## src/rtl/reg_file.sv

```systemverilog
// Integer register file x0..x31: two combinational read ports, one write port; x0 reads as zero.
// Latency: reads zero-cycle, writes commit on the rising clk edge.
// No backpressure. Optional REGFILE_BYPASS_EN makes a same-cycle write visible on the read ports.
module reg_file #(
  parameter int XLEN = 32,
  parameter int NREG = 32,
  parameter int AW   = 5
) (
  input  logic            clk,
  input  logic            rst_n,
  input  logic [AW-1:0]   A1,
  input  logic [AW-1:0]   A2,
  input  logic [AW-1:0]   A3,
  input  logic [XLEN-1:0] WD3,
  input  logic            WE3,
  output logic [XLEN-1:0] RD1,
  output logic [XLEN-1:0] RD2,
  output logic [15:0]     WrCnt
);

  logic [XLEN-1:0] regs [NREG];
  logic            wr_en;

  // Writes to x0 are dropped here so they neither change storage nor count.
  assign wr_en = WE3 && (A3 != '0);

  always_ff @(posedge clk or negedge rst_n) begin
    if (!rst_n) begin
      for (int i = 0; i < NREG; i++) begin
        regs[i] <= '0;
      end
      WrCnt <= '0;
    end else if (wr_en) begin
      regs[A3] <= WD3;
      WrCnt    <= WrCnt + 16'd1;
    end
  end

  always_comb begin
    RD1 = (A1 == '0) ? '0 : regs[A1];
    RD2 = (A2 == '0) ? '0 : regs[A2];
`ifdef REGFILE_BYPASS_EN
    // Gated by rst_n so the write-through cannot leak data while reset is held.
    if (rst_n && wr_en && (A1 == A3)) RD1 = WD3;
    if (rst_n && wr_en && (A2 == A3)) RD2 = WD3;
`endif
  end

endmodule
```

## config.mk

```make
export PLATFORM = asap7
export DESIGN_NAME = reg_file
export DESIGN_NICKNAME = d
export VERILOG_FILES = /design/src/rtl/reg_file.sv
export SDC_FILE = /design/constraint.sdc
export NUM_CORES = 2
export LEC_CHECK = 0
export ABC_AREA = 1
export BUFFER_PORTS_ARGS = -buffer_cell BUFx3_ASAP7_75t_R
export CORE_UTILIZATION = 55
export CORNER = BC
export DETAILED_ROUTE_END_ITERATION = 12
export HOLD_SLACK_MARGIN = 10.0
export PLACE_DENSITY = 0.73
export SLEW_MARGIN = 20
export SYNTH_ARGS = -nofsm -noshare
export SYNTH_HDL_FRONTEND = slang
export SYNTH_SLANG_ARGS = --single-unit
```

## constraint.sdc

```tcl
# times in ps, capacitances in fF
create_clock -name clk -period 350 [get_ports clk]
set_input_delay 17.5 -clock clk [delete_from_list [all_inputs] [get_ports clk]]
set_output_delay 17.5 -clock clk [all_outputs]
set_load 0.5 [all_outputs]
```

## asap7_excerpts/config.mk

```make
# Excerpt of asap7/config.mk
# The design's config.mk overrides what is set with ?=.
export DONT_USE_CELLS          = *x1p*_ASAP7* *xp*_ASAP7*
export DONT_USE_CELLS          += SDF* ICG*
export MIN_ROUTING_LAYER       ?= M2
export MIN_CLK_ROUTING_LAYER   ?= M4
export MAX_ROUTING_LAYER       ?= M7
```

## asap7_excerpts/tech.lef

```lef
# Excerpt of asap7/lef/asap7_tech_1x_201209.lef
LAYER M2
  TYPE ROUTING ;
  DIRECTION HORIZONTAL ;
  WIDTH 0.018 ;
  PITCH 0.045 0.036 ;
END M2
LAYER M3
  TYPE ROUTING ;
  DIRECTION VERTICAL ;
  PITCH 0.036 ;
  WIDTH 0.018 ;
END M3
LAYER M4
  TYPE ROUTING ;
  DIRECTION HORIZONTAL ;
  PITCH 0.048 ;
  WIDTH 0.024 ;
END M4
LAYER M5
  TYPE ROUTING ;
  DIRECTION VERTICAL ;
  PITCH 0.048 ;
  WIDTH 0.024 ;
END M5
LAYER M6
  TYPE ROUTING ;
  DIRECTION HORIZONTAL ;
  PITCH 0.064 ;
  WIDTH 0.032 ;
END M6
LAYER M7
  TYPE ROUTING ;
  DIRECTION VERTICAL ;
  PITCH 0.064 ;
  WIDTH 0.032 ;
  TYPE ROUTING ;
  DIRECTION VERTICAL ;
END M7
# Excerpt of asap7/lef/asap7sc7p5t_28_R_1x_220121a.lef
SITE asap7sc7p5t
  CLASS CORE ;
  SIZE 0.054 BY 0.270 ;
END asap7sc7p5t
```

## asap7_excerpts/setRC.tcl

```tcl
# Excerpt of asap7/setRC.tcl
# kohm/um and fF/um, for estimates until the routed wires are extracted.
set_layer_rc -layer M2 -resistance 4.62311E-02 -capacitance 1.84542E-01
set_layer_rc -layer M3 -resistance 3.63251E-02 -capacitance 1.53955E-01
set_layer_rc -layer M4 -resistance 2.03083E-02 -capacitance 1.89434E-01
set_layer_rc -layer M5 -resistance 1.93005E-02 -capacitance 1.71593E-01
set_layer_rc -layer M6 -resistance 1.18619E-02 -capacitance 1.76146E-01
set_layer_rc -layer M7 -resistance 1.25311E-02 -capacitance 1.47030E-01
set_wire_rc -signal -resistance 3.23151E-02 -capacitance 1.73323E-01
set_wire_rc -clock -resistance 5.13971E-02 -capacitance 1.44549E-01
```

## asap7_excerpts/cells.lib

```liberty
/* Excerpt of the cell library that the flow read, with its values unchanged. It holds, for a
   selection of cell families, the type with the most instances after synthesis. Some cells of the
   worst setup path after synthesis are included. Some of that path's arcs have their delay table,
   with only the index points near the path's slews and loads. Further tables are examples, with
   their first few index points only. All files have the units and conditions of the first. Other
   cells, attributes and tables are omitted. */
/* asap7/lib/NLDM/asap7sc7p5t_AO_RVT_FF_nldm_211120.lib.gz */
library (asap7sc7p5t_AO_RVT_FF_nldm_211120) {
  delay_model : table_lookup;
  capacitive_load_unit (1,ff);
  leakage_power_unit : "1pW";
  time_unit : "1ps";
  voltage_unit : "1V";
  nom_temperature : 0;
  nom_voltage : 0.77;
  operating_conditions (PVT_0P77V_0C) {
    process : 1;
    temperature : 0;
    voltage : 0.77;
  }
  lu_table_template (delay_template_7x7_x1) {
    variable_1 : input_net_transition;
    variable_2 : total_output_net_capacitance;
  }
  cell (AO21x1_ASAP7_75t_R) {
    area : 0.08748;
    pin (Y) {
      direction : output;
      function : "(A1 * A2) + (B)";
      timing () {
        related_pin : "A1";
        timing_sense : positive_unate;
        timing_type : combinational;
        cell_rise (delay_template_7x7_x1) {
          index_1 ("5, 10");
          index_2 ("0.72, 1.44");
          values ( \
            "12.3055, 14.5756", \
            "13.1817, 15.4555" \
          );
        }
      }
    }
    pin (A1) {
      direction : input;
      capacitance : 0.620008;
      rise_capacitance : 0.620008;
      fall_capacitance : 0.611597;
    }
    pin (A2) {
      direction : input;
      capacitance : 0.634173;
      rise_capacitance : 0.634173;
      fall_capacitance : 0.634001;
    }
    pin (B) {
      direction : input;
      capacitance : 0.634463;
      rise_capacitance : 0.626818;
      fall_capacitance : 0.634463;
    }
  }
}
/* asap7/lib/NLDM/asap7sc7p5t_OA_RVT_FF_nldm_211120.lib.gz */
library (asap7sc7p5t_OA_RVT_FF_nldm_211120) {
  cell (OAI21x1_ASAP7_75t_R) {
    area : 0.11664;
    leakage_power () {
      value : 91.5746;
    }
    pin (Y) {
      direction : output;
      function : "(!A1 * !A2) + (!B)";
    }
    pin (A1) {
      direction : input;
      capacitance : 1.23921;
      rise_capacitance : 1.23921;
      fall_capacitance : 1.22492;
    }
    pin (A2) {
      direction : input;
      capacitance : 1.07892;
      rise_capacitance : 1.07761;
      fall_capacitance : 1.07892;
    }
    pin (B) {
      direction : input;
      capacitance : 1.37889;
      rise_capacitance : 1.37827;
      fall_capacitance : 1.37889;
    }
  }
}
/* asap7/lib/NLDM/asap7sc7p5t_SIMPLE_RVT_FF_nldm_211120.lib.gz */
library (asap7sc7p5t_SIMPLE_RVT_FF_nldm_250407) {
  lu_table_template (delay_template_7x7) {
    variable_1 : input_net_transition;
    variable_2 : total_output_net_capacitance;
  }
  power_lut_template (power_template_7x7) {
    variable_1 : input_transition_time;
    variable_2 : total_output_net_capacitance;
  }
  cell (NAND2x1_ASAP7_75t_R) {
    area : 0.08748;
    cell_leakage_power : 73.0228;
    leakage_power () {
      value : 73.0228;
    }
    pin (Y) {
      direction : output;
      function : "(!A) + (!B)";
    }
    pin (A) {
      direction : input;
      capacitance : 1.07898;
      rise_capacitance : 1.07898;
      fall_capacitance : 1.04531;
    }
    pin (B) {
      direction : input;
      capacitance : 1.08055;
      rise_capacitance : 1.07894;
      fall_capacitance : 1.08055;
    }
  }
  cell (NAND3x1_ASAP7_75t_R) {
    area : 0.16038;
    pin (Y) {
      direction : output;
      function : "(!A) + (!B) + (!C)";
      timing () {
        related_pin : "A";
        timing_sense : negative_unate;
        timing_type : combinational;
        cell_rise (delay_template_7x7) {
          index_1 ("20, 40");
          index_2 ("5.76, 11.52, 23.04");
          values ( \
            "26.0992, 41.4956, 71.9561", \
            "32.908, 48.3704, 78.898" \
          );
        }
      }
    }
    pin (A) {
      direction : input;
      capacitance : 1.42068;
      rise_capacitance : 1.41627;
      fall_capacitance : 1.42068;
    }
    pin (B) {
      direction : input;
      capacitance : 1.38196;
      rise_capacitance : 1.38196;
      fall_capacitance : 1.33708;
    }
    pin (C) {
      direction : input;
      capacitance : 1.33341;
      rise_capacitance : 1.33341;
      fall_capacitance : 1.28371;
    }
  }
  cell (NOR2x1_ASAP7_75t_R) {
    area : 0.08748;
    cell_leakage_power : 45.8729;
    leakage_power () {
      value : 45.8729;
    }
    pin (Y) {
      direction : output;
      function : "(!A * !B)";
      timing () {
        related_pin : "B";
        timing_sense : negative_unate;
        timing_type : combinational;
        cell_fall (delay_template_7x7) {
          index_1 ("20, 40, 80");
          index_2 ("1.44, 2.88, 5.76");
          values ( \
            "11.4265, 15.6103, 22.5113", \
            "14.5169, 20.0074, 28.5541", \
            "18.6409, 25.8586, 37.1815" \
          );
        }
      }
      internal_power () {
        related_pin : "B";
        rise_power (power_template_7x7) {
          index_1 ("5, 10, 20");
          index_2 ("0.72, 1.44, 2.88");
          values ( \
            "0.582777, 0.596245, 0.607077", \
            "0.567803, 0.578972, 0.593691", \
            "0.565157, 0.570824, 0.580211" \
          );
        }
      }
    }
    pin (A) {
      direction : input;
      capacitance : 1.08944;
      rise_capacitance : 1.05275;
      fall_capacitance : 1.08944;
    }
    pin (B) {
      direction : input;
      capacitance : 1.10419;
      rise_capacitance : 1.10419;
      fall_capacitance : 1.10223;
    }
  }
  cell (XOR2x2_ASAP7_75t_R) {
    area : 0.16038;
    pin (Y) {
      direction : output;
      function : "(A * !B) + (!A * B)";
      timing () {
        related_pin : "A";
        timing_sense : non_unate;
        timing_type : combinational;
        cell_rise (delay_template_7x7) {
          index_1 ("10, 20, 40, 80");
          index_2 ("1.44, 2.88, 5.76");
          values ( \
            "24.9618, 27.5928, 32.0635", \
            "27.5547, 30.1879, 34.6614", \
            "31.3886, 34.001, 38.463", \
            "37.0121, 39.6316, 44.0942" \
          );
        }
      }
    }
    pin (A) {
      direction : input;
      capacitance : 0.995826;
      rise_capacitance : 0.918719;
      fall_capacitance : 0.995826;
    }
    pin (B) {
      direction : input;
      capacitance : 1.08174;
      rise_capacitance : 1.08174;
      fall_capacitance : 1.0752;
    }
  }
}
/* asap7/lib/NLDM/asap7sc7p5t_SEQ_RVT_FF_nldm_220123.lib */
library (asap7sc7p5t_SEQ_RVT_FF_nldm_220123) {
  lu_table_template (delay_template_7x7) {
    variable_1 : input_net_transition;
    variable_2 : total_output_net_capacitance;
  }
  cell (DFFASRHQNx1_ASAP7_75t_R) {
    area : 0.37908;
    pin (QN) {
      direction : output;
      function : "IQN";
      timing () {
        related_pin : "CLK";
        timing_sense : non_unate;
        timing_type : rising_edge;
        cell_rise (delay_template_7x7) {
          index_1 ("5, 10");
          index_2 ("1.44, 2.88");
          values ( \
            "40.4758, 46.3054", \
            "42.001, 47.8334" \
          );
        }
      }
    }
    pin (CLK) {
      direction : input;
      capacitance : 0.503152;
      rise_capacitance : 0.503152;
      fall_capacitance : 0.502958;
    }
    pin (D) {
      direction : input;
      capacitance : 0.623429;
      rise_capacitance : 0.623429;
      fall_capacitance : 0.620511;
    }
    pin (RESETN) {
      direction : input;
      capacitance : 0.802909;
      rise_capacitance : 0.802909;
      fall_capacitance : 0.800303;
    }
    pin (SETN) {
      direction : input;
      capacitance : 1.16446;
      rise_capacitance : 1.16211;
      fall_capacitance : 1.16446;
    }
    ff (IQN,IQNN) {
      clear : "!SETN";
      clocked_on : "CLK";
      next_state : "!D";
      preset : "!RESETN";
    }
  }
}
```

The excerpt's cells in the synthesized netlist --
Cells by type:
- NOR2x1 | count 1431, area of all instances 125.184 µm²
- NAND2x1 | count 1018, area of all instances 89.055 µm²
- OAI21x1 | count 1014, area of all instances 118.273 µm²
- DFFASRHQNx1 | count 1008, area of all instances 382.113 µm²
- AO21x1 | count 875, area of all instances 76.545 µm²
- XOR2x2 | count 13, area of all instances 2.085 µm²
- NAND3x1 | count 8, area of all instances 1.283 µm²
- types not in the excerpt (24) | count 2965, area of all instances 258.780 µm²
- all cells | count 8332, area of all instances 1053.318 µm²

Cell delays on the worst setup path before layout --
OpenSTA, ideal clock, no wires.
Launch: path kind register to register, launch clock arrival 0.0 ps
Arcs:
- DFFASRHQNx1 | timing arc CLK to QN, edge in and out rise to rise, input slew 0.0 ps, load 2.87 fF, arc delay 44.7 ps, arrival at the output 44.7 ps
- NOR2x1 | timing arc B to Y, edge in and out rise to fall, input slew 27.4 ps, load 4.59 fF, arc delay 21.7 ps, arrival at the output 66.4 ps
- NAND3x1 | timing arc A to Y, edge in and out fall to rise, input slew 28.5 ps, load 8.14 fF, arc delay 35.4 ps, arrival at the output 101.8 ps
- NOR2x1 | timing arc B to Y, edge in and out rise to fall, input slew 58.8 ps, load 3.17 fF, arc delay 23.7 ps, arrival at the output 125.5 ps
- XOR2x2 | timing arc A to Y, edge in and out fall to rise, input slew 28.5 ps, load 0.62 fF, arc delay 27.7 ps, arrival at the output 153.2 ps
- AO21x1 | timing arc A1 to Y, edge in and out rise to rise, input slew 6.9 ps, load 0.62 fF, arc delay 12.3 ps, arrival at the output 165.6 ps
End of the path: data arrival time 165.6 ps, data required time 335.2 ps, path slack 169.7 ps

==> summary.md <==
| Metric | Value |
|---|---|
| Initial DRC count | `1,851` |
| Total power | `14.0 mW` |
| Row Count | `161` |
| CP endpoint kind | `primary output` |
| Vias in the first global route | `68,500` |
| Drt total wl | `30,700 um` |
| Initial Util | `55.5%` |
| Post-synthesis cell count | `8,332` |
| Final hold violations | `0` |
| Worst Reg-to-Reg Cells | `5` |
| Core ar. | `1900 um^2` |
| Die Ht | `45.8 um` |
| Clock transition at path regs | `14 ps` |
| CTS sink count | `1,008` |
| Synthesized area | `1050 um^2` |
| Top Ports | `130` |
| Fill cell count | `10,000` |
| HP Class | `in -> reg` |
| Cell chosen for the clock root | `BUFx16f` |
| Drt wl/cell | `3.13 um` |
| Die width | `45.8 um` |
| Status | `finished clean` |
| Detailed Place HPWL | `19,700 um` |
| Slew HR | `17.1%` |
| Detail Route Antenna Nets | `0` |
| Minimum clock period after layout | `323 ps` |
| Worst Hold End | `regs[576]$_DFFE_PN0P_` |
| Leak | `567 nW` |
| Post-CTS Setup Inserts | `0` |
| Die area | `2090 um^2` |
| Pre-CTS setup slack | `57.4 ps` |
| Syn-to-layout area delta | `8.08%` |
| WP data arrival | `306 ps` |
| Sequential fraction of the synthesis area | `36.3%` |
| Clk_skew | `5.86 ps` |
| Overflow after GRT | `0` |
| TNS Setup | `0 ps` |
| Hold path startpoint | `WD3[0]` |
| CP required | `333 ps` |
| Largest net degree at the start of global routing | `90` |
| Input/output buffers | `129` |
| Max-cap check violation count | `0` |
| Crit Path Category | `in -> out` |
| Sw power | `4.88 mW` |
| Final setup viols | `0` |
| Worst-Skew Late Latency | `84 ps` |
| Mapped Avg Cell Area | `0.126 um^2` |
| Internal cell power | `9.07 mW` |
| FF+latch area | `382 um^2` |
| Max FO, Critical Path | `72` |
| Most frequent cells in the layout | `NOR2x1, NAND2x1, OAI21x1` |
| R2r startpoint | `WrCnt[1]$_DFFE_PN0P_` |
| Area occupied by multi-input gates | `572 um^2` |
| Fraction of layout cells with a size suffix above 1 | `16.5%` |
| Pwr Density | `12,300 nW/um^2` |
| RSZ-0062 raised after global routing | `false` |
| Clock Path Buffers | `3` |
| H-Tree Depth | `2` |
| Most common cell after layout, fill and taps aside | `NOR2x1` |
| Nets@finish | `9,406` |
| Gate power share | `32.7%` |
| Vias per Instance | `8.25` |
| Via Count | `80,800` |
| Sw frac | `35.0%` |
| Slew @ Worst Pin | `265 ps` |
| Hold-critical path depth | `6` |
| Max IR drop VDD | `14.0 mV` |
| Drt pass-1 iters | `5` |
| Post-synth cell types | `31` |
| Setup ws final | `26.5 ps` |
| Yosys warning count | `1` |
| Remaining DRCs | `0` |
| Crit path launch type | `primary input` |
| RePlAce Congestion | `0.604` |
| Inserted Diodes | `0` |
| CTS tree | `done` |
| Yosys reg bits | `1,008` |
| R2R Path End | `WrCnt[6]$_DFFE_PN0P_` |
| TritonCTS buffer count | `55` |
| Seq pwr share | `37.2%` |
| FMAX | `3.09 GHz` |
| GRT Total Usage | `17.2%` |
| Flop-to-flop setup slack | `148 ps` |
| Slew Limit Fails | `0` |
| Clock share of power | `30.0%` |
| First-pass GRT wire length | `43,900 um` |
| Fin crit share | `92.4%` |
per-layer routing:
layer | wire length, um | up-vias | track usage (%)
M1 | - | 27600 | -
M5 | 668 | 18 | 2.61
M2 | 9370 | 45300 | 40.9
M6 | 12 | 8 | 0.00873
M3 | 15100 | 7457 | 35.4
M4 | 5520 | 505 | 5.17
M7 | 11 | - | 0.0604
power by group through the flow:
stage / combinational, mW / clock, mW / sequential (mW)
after global placement: 4.37 / 0 / 5.26
after detailed placement: 4.41 / 0 / 5.27
after CTS: 4.51 / 4.18 / 5.19
after global routing: 4.74 / 4.30 / 5.23
after floorplan: 3.84 / 0 / 5.20
final: 4.57 / 4.19 / 5.20
cell families (layout without fill, tap and decap cells):
logic type / after synthesis / after routing / share of synthesized area [%]
AND/OR/NAND/NOR: 2928 / 2928 / 24.7
AO/OA/AOI/OAI: 2874 / 2874 / 29.3
buffers and inverters: 1508 / 1566 / 9.46
flip-flops: 1008 / 1008 / 36.3
XOR/XNOR: 13 / 13 / 0.198
other: 1 / 1008 / 0.00415
synth_stat cells:
cell type | number | area, um^2
NAND3x1 | 8 | 1.28
BUFx12f | 11 | 2.89
AND2x2 | 393 | 34.4
NOR2x2 | 7 | 1.02
NAND2x2 | 34 | 4.96
AOI211x1 | 69 | 12.1
AND3x1 | 16 | 1.40
AOI21x1 | 589 | 68.7
BUFx3 | 271 | 23.7
BUFx2 | 294 | 21.4
TIEHIx1 | 1 | 0.0437
INVx5 | 2 | 0.204
NOR2x1 | 1431 | 125
BUFx4 | 10 | 1.02
INVx6 | 1 | 0.117
OR3x1 | 1 | 0.0875
AO21x1 | 875 | 76.5
DFFASRHQNx1 | 1008 | 382
INVx2 | 9 | 0.525
OAI21x1 | 1014 | 118
XOR2x2 | 13 | 2.08
INVx1 | 795 | 34.8
AND4x1 | 1 | 0.102
BUFx5 | 13 | 1.52
OA21x2 | 327 | 33.4
NAND2x1 | 1018 | 89.1
INVx3 | 2 | 0.146
INVx4 | 1 | 0.0875
NOR3x1 | 19 | 3.05
BUFx4f | 43 | 5.02
BUFx6f | 56 | 8.16
per-stage QoR:
stage	hold WS, ps	area [um^2]	util (%)	instances
global route	17.4	1140	59.9	9800
global placement	22.8	1090	57.4	9483
detailed placement	22.8	1090	57.5	9485
finish	20.9	1140	59.9	9800
floorplan	0.597	1100	-	9339
CTS	10.1	1140	59.9	9799
sequential cells by signal (all words and copies together) (netlist names):
name / cells
regs: 992
WrCnt: 16
final cells by class:
class / count / share of cell area [%]
repair buffers: 658 / 5.40
inverters: 810 / 3.21
tie cells: 1008 / 3.87
clock buffers: 88 / 2.62
clock inverters: 10 / 0.0922
well taps: 403 / 1.03
multi-input cells: 5815 / 50.2
flip-flops and latches: 1008 / 33.6
repair_timing:
item                                     CTS  global route
gates resized for setup                    0             1
endpoints found under the setup margin     0             1
hold buffers                             216             0
hold endpoints to repair                1157             0
critical path, cell delays in order:
cell and delay, ps:
BUFx12 21, BUFx6f 44, AND2x2 41, NOR2x1 10, OAI21x1 9, AOI21x1 13
OAI21x1 13, NAND2x1 23, BUFx3 19
how the worst max path moves through the flow:
| stage | from | end | slack [ps] | cells past startpoint |
|---|---|---|---|---|
| floorplan | WrCnt[1]$_DFFE_PN0P_ | WrCnt[6]$_DFFE_PN0P_ | 170 | 5 |
| global route | A2[0] | RD2[21] | 15 | 9 |
| finish | A2[0] | RD2[21] | 27 | 9 |
| global placement | A1[1] | RD1[9] | 57 | 10 |
| CTS | A1[1] | RD1[3] | 57 | 10 |
| detailed placement | A1[1] | RD1[3] | 57 | 10 |
No activity file was read; power rests on OpenSTA's default activity.
